## src/rtl/updown_counter_param.sv

```systemverilog
// Parametrised up/down counter: enable, synchronous clamped load, wrap or saturate at limits,
// registered limit flags and wrap pulse; optional terminal-count pulse under UPDOWN_CNT_TC_EN.
module updown_counter_param #(
  parameter int WIDTH   = 4,
  parameter int MAX_VAL = 2**WIDTH-1,
  parameter int MIN_VAL = 0,
  parameter int STEP    = 1
) (
  input  logic             clk,
  input  logic             rst,
  input  logic             en,
  input  logic             dir,
  input  logic             sat_mode,
  input  logic             load,
  input  logic [WIDTH-1:0] load_val,
  output logic [WIDTH-1:0] count,
  output logic             at_max,
  output logic             at_min,
  output logic             wrap_pulse
`ifdef UPDOWN_CNT_TC_EN
  ,
  input  logic [WIDTH-1:0] tc_val,
  output logic             tc
`endif
);

  // All limit arithmetic is one bit wider than the count so sums never truncate.
  localparam logic [WIDTH:0] MAXV  = (WIDTH+1)'(MAX_VAL);
  localparam logic [WIDTH:0] MINV  = (WIDTH+1)'(MIN_VAL);
  localparam logic [WIDTH:0] STEPV = (WIDTH+1)'(STEP);
  localparam logic [WIDTH:0] ONE   = (WIDTH+1)'(1);
  localparam logic [WIDTH:0] DN_FLOOR = MINV + STEPV;

  logic [WIDTH:0] cur;
  logic [WIDTH:0] ld;
  logic [WIDTH:0] up_sum;
  logic [WIDTH:0] nxt;
  logic           wrap_nxt;
  logic           cnt_evt;

  always_comb begin
    cur      = {1'b0, count};
    ld       = {1'b0, load_val};
    up_sum   = cur + STEPV;
    nxt      = cur;
    wrap_nxt = 1'b0;
    cnt_evt  = 1'b0;
    if (load) begin
      if (ld > MAXV)      nxt = MAXV;
      else if (ld < MINV) nxt = MINV;
      else                nxt = ld;
    end else if (en) begin
      // An out-of-range count (only reachable after X-recovery) is pulled back first.
      if (cur > MAXV) begin
        nxt = MAXV;
      end else if (cur < MINV) begin
        nxt = MINV;
      end else if (dir) begin
        cnt_evt = 1'b1;
        if (up_sum <= MAXV) begin
          nxt = up_sum;
        end else if (sat_mode) begin
          nxt = MAXV;
        end else begin
          nxt      = MINV + (up_sum - MAXV - ONE);
          wrap_nxt = 1'b1;
        end
      end else begin
        cnt_evt = 1'b1;
        // count-STEP >= MIN_VAL rewritten as count >= MIN_VAL+STEP to stay unsigned.
        if (cur >= DN_FLOOR) begin
          nxt = cur - STEPV;
        end else if (sat_mode) begin
          nxt = MINV;
        end else begin
          nxt      = MAXV - (DN_FLOOR - cur - ONE);
          wrap_nxt = 1'b1;
        end
      end
    end
  end

  always_ff @(posedge clk) begin
    if (rst) begin
      count      <= MINV[WIDTH-1:0];
      at_max     <= 1'b0;
      at_min     <= 1'b1;
      wrap_pulse <= 1'b0;
    end else begin
      count      <= nxt[WIDTH-1:0];
      at_max     <= (nxt == MAXV);
      at_min     <= (nxt == MINV);
      wrap_pulse <= wrap_nxt;
    end
  end

`ifdef UPDOWN_CNT_TC_EN
  // Pulse only when counting moves the value onto tc_val; a held saturated value does not re-fire.
  always_ff @(posedge clk) begin
    if (rst) begin
      tc <= 1'b0;
    end else begin
      tc <= cnt_evt && (nxt[WIDTH-1:0] == tc_val) && (nxt != cur);
    end
  end
`endif

endmodule

```

## config.mk

```make
export PLATFORM = asap7
export DESIGN_NAME = updown_counter_param
export DESIGN_NICKNAME = d
export VERILOG_FILES = /design/src/rtl/updown_counter_param.sv
export SDC_FILE = /design/constraint.sdc
export NUM_CORES = 1
export LEC_CHECK = 0
export ABC_AREA = 1
export BUFFER_PORTS_ARGS = -buffer_cell BUFx2_ASAP7_75t_R
export CAP_MARGIN = 10
export CORE_MARGIN = 2.5
export CORE_UTILIZATION = 40
export CORNER = BC
export DETAILED_ROUTE_END_ITERATION = 8
export PLACE_DENSITY = 0.75
export SETUP_SLACK_MARGIN = 15.0
export SLEW_MARGIN = 25
export SYNTH_ARGS = -nofsm -noshare
export SYNTH_HDL_FRONTEND = slang
export SYNTH_SLANG_ARGS = --single-unit
```

## constraint.sdc

```tcl
# times in ps, capacitances in fF
create_clock -name clk -period 418 [get_ports clk]
set_input_delay 41.8 -clock clk [delete_from_list [all_inputs] [get_ports clk]]
set_output_delay 41.8 -clock clk [all_outputs]
set_load 1 [all_outputs]
```

Word-level counts from Yosys, hierarchy flattened. Index checks and enable logic that the tools add are counted.

Bitwise gates (word level): 1. Multiplexer cells: 11. Add/sub/neg operators: 7. Shift-type cells: 0. Reduce and logical (&&, ||, !) cells: 2. Multiply operators: 0. Div/mod/pow operators: 0. $lt $le $gt $ge: 2. Equality and inequality tests: 1.

Operators by type and width (number): two-way mux 5 bit (7); subtractor 5 x 1 -> 5 bit (second input constant) (2); adder 4 x 1 -> 5 bit (second input constant) (1); == test 5 x 4 -> 1 bit (second input constant) (1); <= comparator 5 x 4 -> 1 bit (second input constant) (1); logical NOT 5 bit (1); subtractor 1 x 4 -> 5 bit (first input constant) (1); subtractor 4 x 1 -> 5 bit (second input constant) (1); subtractor 4 x 5 -> 5 bit (first input constant) (1); subtractor 5 x 4 -> 5 bit (second input constant) (1); >= comparator 4 x 1 -> 1 bit (second input constant) (1); two-way mux 1 bit (4); OR reduction 3 bit (1); inverter 1 bit (1).

Memory bits (read-only): 0. Output and inout port bits: 7. Bits of input ports: 10. RAM bits: 0. Register bits: 7. Bits in latches: 0. Word-level logic and storage cells: 28. Memories: 0.

Longest topological paths before layout. Gate-level depths: netlist of the first run.

Depth in word-level cells: 9. Depth in mapped cells: 11. Depth with buffers taken out: 10.

Least setup slack after synthesis of the first run. OpenSTA, ideal clock, no wires.

Path type: register to register. Start: reg count[0]. End: reg at_max. Data arrival time: 158.4 ps. Data required time: 402.7 ps. Stages on the path, launching flop included: 11. Period minus slack after synthesis: 173.7 ps. Setup slack: 244.3 ps. Buffers on the path: 1. Cell sequence: DFFHQNx1 BUFx12f NAND2x2 NOR2x2 NAND2x2 AOI21x1 OAI21x1 NAND2x1 INVx1 OAI21x1 NOR2x2.

Longest elaborated chain between the ends: 9. Elaborated cells on any way between the ends: 17.

Ends and longest elaborated chain: start, declared (line 16) `output logic [WIDTH-1:0] count,`; start signal, assigned (line 85) `count <= MINV[WIDTH-1:0];`; start signal, assigned (line 90) `count <= nxt[WIDTH-1:0];`; subtractor 1 x 4 -> 5 bit / adder 4 x 1 -> 5 bit (equally long branches) (line 76, 44); subtractor 5 x 1 -> 5 bit / subtractor 5 x 4 -> 5 bit (equally long branches) (line 76, 65); subtractor 4 x 5 -> 5 bit / subtractor 5 x 1 -> 5 bit (equally long branches) (line 76, 65); two-way mux 5 bit (on tied branches) (line 73, 62); two-way mux 5 bit (on tied branches) (line 71, 60); two-way mux 5 bit (line 58) `end else if (dir) begin`; two-way mux 5 bit (*) (line 52) `end else if (en) begin`; two-way mux 5 bit (*) (line 48) `if (load) begin`; == test 5 x 4 -> 1 bit (*) (line 91) `at_max <= (nxt == MAXV);`; end signal, assigned (line 91); end, declared (line 17) `output logic at_max,`.

Every way passes the cells marked *; elsewhere a longest branch is shown, timed or not. A chain may end at the register's enable or synchronous reset.

Final worst setup path of the first run. Same ends and word-level chain as after synthesis.

==> impl_metrics.py, run 1 <==
metrics = {
    "synthesis": {
        "synth_cells": 88,
        "synthArstFlopShare_pct": 0,
        "synth-main-ff-cell": "DFFHQNx1",
        "postSynthAreaPerCell_sq_um": 0.1191,
        "syn_area_sq_um": 10.48,
        "synth.top_cell.area_share_pct": 19.47,
        "synth-seq-cells": 7,
        "synth_nets": 98,
        "yosysSeqAreaShare_pct": 19.47,
        "synth.distinct_cells": 23,
        "yosys.area.top_type": "DFFHQNx1",
        "ys_top_cells_by_area": "DFFHQNx1 19%, AOI21x1 10%, OAI21x1 8.9%",
        "ys_warn_count": 1,
    },
    "clock_network": {
        "numCtsBuffers": 3,
        "post-cts-setup-buffers": 0,
        "cts_hold_buf": 0,
        "numClockSinks": 7,
        "root_buffer": "BUFx2",
        "cts_tree": "built",
        "clock_latency_ps": 27,
        "clock_path_buffers": 2,
        "cts.htree.levels": 1,
        "ctsResizeCount": 0,
        "clk_pin_slew_ps": 11,
    },
    "final_layout": {
        "multi_input_area_sq_um": 6.590,
        "regArea_sq_um": 2.041,
        "drive_above_1_share_pct": 45.10,
        "final_nets": 113,
        "fillers": 147,
        "antenna_cells": 0,
        "area_growth_pct": 15.02,
    },
    "sta": {
        "hold_viol": 0,
        "worst_pin_slew_ps": 84.65,
        "fin_crit_sh_pct": 49.34,
        "period_needed_ps": 206.2,
        "finalSetupViolCount": 0,
        "drv_slew": 0,
        "fin_setup_tns_ps": 0,
        "max_slew_margin_pct": 73.55,
        "rsz0062_at_grt": "false",
        "fmax_mhz": 4849,
        "fin_skew_ps": 1.182,
    },
    "routing": {
        "routedWlPerCell_microns": 1.261,
        "vias_per_cell": 4.761,
        "drtAntennaViolNets": 0,
        "wl_m2_microns": 65,
        "wl_microns": 174,
        "num_vias": 657,
        "drt_iter0_drc": 4,
        "dr_wl_m4_microns": 15,
        "m3_length_microns": 82,
        "drcViolationCount": 0,
        "first_pass_iters": 2,
    },
    "flow_run": {
        "maxCapViolCount": 0,
    },
    "critical_path": {
        "crit_chain": "NAND2x2, NOR2x2, NAND2x2, AOI21x1, OAI21x1, NAND2x1, INVx1, OAI21x1, NOR2x2",
        "cp_slowest_cell": "DFFHQNx1",
        "critPathArrivalTime_ps": 225,
        "end_kind": "flop",
        "worstSetupPathType": "reg -> reg",
        "crit_required_ps": 437,
        "crit_buf_inv": 1,
        "cp_max_fo": 9,
        "crit_family": "simple AND/OR/NAND/NOR gates",
        "r2r_cells": 9,
        "max_stage_delay_ps": 69,
        "cp.depth": 9,
        "worstSetupStartpointType": "flop",
    },
    "grt": {
        "grt_pass1_wl_microns": 300,
        "track_usage_pct": 2.317,
        "grt_max_degree": 10,
        "grt_overflow": 0,
        "grt_pass1_vias": 698,
    },
    "floorplanning": {
        "die_w_microns": 10.12,
        "initial_core_util_pct": 42.49,
        "core-area_sq_um": 24.67,
        "fp.dieArea_sq_um": 102.4,
        "io_pins": 17,
        "rows": 18,
        "dieHeight_microns": 10.12,
    },
    "worst_hold_path": {
        "holdPathStages": 2,
        "hp-class": "in -> reg",
    },
    "status": {
        "outcome": "complete, no violations",
    },
    "power_and_ir_drop": {
        "power_density_nw_per_um2": 6935,
        "vdd_drop_max_v": 0.001849,
        "p_leak_nw": 6.763,
        "total_power_w": 0.00008362,
    },
    "place": {
        "portBuffers": 16,
        "routabilityCongestion": 0.4680,
        "detailed_place_hpwl_microns": 162.5,
    },
}
metrics by stage:
step	hold WS (ps)	worst slack (ps)	utilization, %	instances	cell area, sq um
final	27.62	211.8	48.88	138	12.06
after global routing	26.61	204.2	48.88	138	12.06
after CTS	27.03	212.7	48.88	138	12.06
after detailed placement	56.53	208.4	47.70	134	11.77
after global placement	56.58	211.4	47.70	134	11.77
after floorplan	38.19	244.3	-	88	10.48
placed cells by master (no fill, tap or decap), types with 4 or more instances in the layout:
master,instances
NAND2x2,5
NAND2x1,8
NOR2x1,5
AND2x2,4
INVx1,12
AOI21x1,9
OAI21x1,8
BUFx2,20
DFFHQNx1,7
NOR2x2,5
area by class of cell:
class / instances / share of cell area (%)
multi-input cells: 58 / 54.66
flip-flops and latches: 7 / 16.93
repair buffers: 16 / 9.673
well taps: 36 / 8.706
inverters: 17 / 7.618
clock buffers: 4 / 2.418
flip-flops by register name, summed over array words and instances (netlist names):
register,cells
at_max,1
at_min,1
count,4
wrap_pulse,1
synth_stat cells, types with 3 or more instances:
master    count
INVx2         3
NAND2x2       5
OAI21x1       8
NOR2x1        5
INVx1        12
OA21x2        3
NOR2x2        5
DFFHQNx1      7
AOI21x1       9
NAND2x1       8
AND2x2        4
BUFx6f        3
worst reg2reg max path, stage by stage (launching register included):
cell and delay [ps]:
DFFHQNx1 69, NAND2x2 33, NOR2x2 16, NAND2x2 15, AOI21x1 10, OAI21x1 12, NAND2x1 13, INVx1 11
OAI21x1 12, NOR2x2 7
metal layers:
layer / part of all wire (%) / up-vias / GRT usage (%)
M1: - / 297 / -
M2: 37 / 328 / 4.033
M4: 8.6 / 12 / 1.243
M6: 0 / 0 / 0
M7: 0 / - / 0
M3: 47 / 20 / 4.436
M5: 6.9 / 0 / 1.703
power breakdown:
| group | switching [W] | internal [W] |
|---|---|---|
| sequential | 0.00000450 | 0.0000271 |
| clock | 0.00000914 | 0.0000126 |
| combinational | 0.0000176 | 0.0000128 |
| total | 0.0000312 | 0.0000524 |
cell families after synthesis:
logic type	after synthesis	synth area share, %
buffers and inverters	23	17.66
XOR/XNOR	1	1.530
flip-flops	7	19.47
AO/OA/AOI/OAI	23	24.62
AND/OR/NAND/NOR	34	36.72
path summary, 6_finish.rpt:
path | startpoint | to | slack (ps)
min | rst | count[3]$_SDFF_PP0_ | 28
min reg2reg | count[3]$_SDFF_PP0_ | count[3]$_SDFF_PP0_ | 84
max reg2reg | count[0]$_SDFF_PP0_ | at_max$_SDFF_PP0_ | 212
max | count[0]$_SDFF_PP0_ | at_max$_SDFF_PP0_ | 212
Note: power is estimated with default switching activity, not from simulation.
==> inputs of run 2 (changes only) <==
==> constraint.sdc (replaced) <==
# times in ps, capacitances in fF
create_clock -name clk -period 200 [get_ports clk]
set_input_delay 20 -clock clk [delete_from_list [all_inputs] [get_ports clk]]
set_output_delay 20 -clock clk [all_outputs]
set_load 1 [all_outputs]
==> impl_metrics.py, run 2 (synthesis gave the netlist of run 1 again) <==
metrics = {
    "status": {
        "outcome": "complete, no violations",
    },
    "sta": {
        "drv_slew": 0,
        "fin_crit_sh_pct": 87.63,
        "fmax_mhz": 5706,
        "fin_ws_ps": 24.75,
        "period_needed_ps": 175.3,
        "finalSetupViolCount": 0,
        "fin_setup_tns_ps": 0,
        "hold_viol": 0,
        "max_slew_margin_pct": 87.11,
        "worst_pin_slew_ps": 41.25,
        "rsz0062_at_grt": "false",
        "fin_skew_ps": 1.710,
    },
    "final_layout": {
        "final_common_cell": "BUFx2",
        "regArea_sq_um": 2.041,
        "largest_reg_flops": 4,
        "multi_input_area_sq_um": 6.590,
        "layout_common_cells": "20 x BUFx2, 12 x INVx1, 9 x AOI21x1",
        "final_nets": 117,
        "drive_above_1_share_pct": 47.17,
        "area_growth_pct": 18.36,
        "fillers": 151,
        "fin_cells": 142,
        "antenna_cells": 0,
        "largest-register": "count",
    },
    "place": {
        "detailed_place_hpwl_microns": 181.5,
        "routabilityCongestion": 0.4712,
        "portBuffers": 16,
        "place_ws_ps": 21.47,
        "dpl.cell_count": 138,
    },
    "clock_network": {
        "numClockSinks": 7,
        "clock_latency_ps": 28,
        "cts_tree": "built",
        "cts_hold_buf": 0,
        "clk_pin_slew_ps": 12,
        "ctsResizeCount": 0,
        "cts.htree.levels": 1,
        "root_buffer": "BUFx2",
        "post-cts-setup-buffers": 0,
        "clock_path_buffers": 2,
        "numCtsBuffers": 3,
    },
    "routing": {
        "first_pass_iters": 4,
        "wl_microns": 200,
        "drt_iter0_drc": 22,
        "num_vias": 694,
        "vias_per_cell": 4.887,
        "routedWlPerCell_microns": 1.408,
        "drcViolationCount": 0,
        "drtAntennaViolNets": 0,
    },
    "grt": {
        "grt_pass1_vias": 718,
        "grt_max_degree": 8,
        "grt_overflow": 0,
        "track_usage_pct": 2.647,
        "grt_pass1_wl_microns": 332,
    },
    "floorplanning": {
        "rows": 18,
        "die_w_microns": 10.12,
        "dieHeight_microns": 10.12,
        "core-area_sq_um": 24.67,
        "fp.dieArea_sq_um": 102.4,
        "initial_core_util_pct": 42.49,
        "io_pins": 17,
    },
    "critical_path": {
        "end_kind": "flop",
        "critPathArrivalTime_ps": 195,
        "worstSetupStartpointType": "flop",
        "reg2reg_slack_ps": 25,
        "crit_required_ps": 220,
        "worstSetupPathType": "reg -> reg",
        "cp_max_fo": 7,
    },
    "flow_run": {
        "maxCapViolCount": 0,
    },
    "power_and_ir_drop": {
        "vdd_drop_max_v": 0.003454,
        "p_leak_nw": 7.162,
        "power_density_nw_per_um2": 14540,
    },
    "worst_hold_path": {
        "hp-class": "in -> reg",
    },
}
run 2: layer usage:
metal,routed length (microns),GRT usage (%),vias to the layer above
M1,-,-,305
M5,16,2.149,0
M3,95,4.979,26
M4,20,1.403,12
M6,0,0,0
M2,67,4.549,351
M7,0,0,-
run 2: report_power, final:
part	switching (W)	internal, W
logic	0.0000442	0.0000288
clock network	0.0000212	0.0000264
registers	0.00000334	0.0000565
total	0.0000687	0.000112
run 2: final cells by class:
| type | count | share of cell area [%] |
|---|---|---|
| well taps | 36 | 8.461 |
| clock buffers | 4 | 2.350 |
| inverters | 17 | 7.403 |
| multi-input cells | 58 | 53.11 |
| repair buffers | 20 | 12.22 |
| flip-flops and latches | 7 | 16.45 |
run 2: through the flow:
step                utilization, %  instance area (sq um)   power, W  hold WS, ps
floorplan                        -                  10.48  0.0001267        16.39
global placement             49.11                  12.12  0.0001340        34.92
detailed placement           49.11                  12.12  0.0001349        34.98
CTS                          50.30                  12.41  0.0001816        4.216
global route                 50.30                  12.41  0.0001867        4.057
finish                       50.30                  12.41  0.0001804        4.975
run 2: worst max-delay path: stages, from the launching register on:
cell	delay [ps]
DFFHQNx1	50
BUFx3	27
AOI21x1	9
INVx1	8
AOI21x1	13
NAND2x2	8
AOI21x1	12
OA21x2	23
NAND2x2	8
NOR2x2	7
run 2: worst paths after layout:
kind / from / cells past startpoint / to
max reg2reg: count[0]$_SDFF_PP0_ / 9 / at_max$_SDFF_PP0_
max: count[0]$_SDFF_PP0_ / 9 / at_max$_SDFF_PP0_
min reg2reg: count[2]$_SDFF_PP0_ / 3 / wrap_pulse$_SDFF_PP0_
min: rst / 2 / count[3]$_SDFF_PP0_
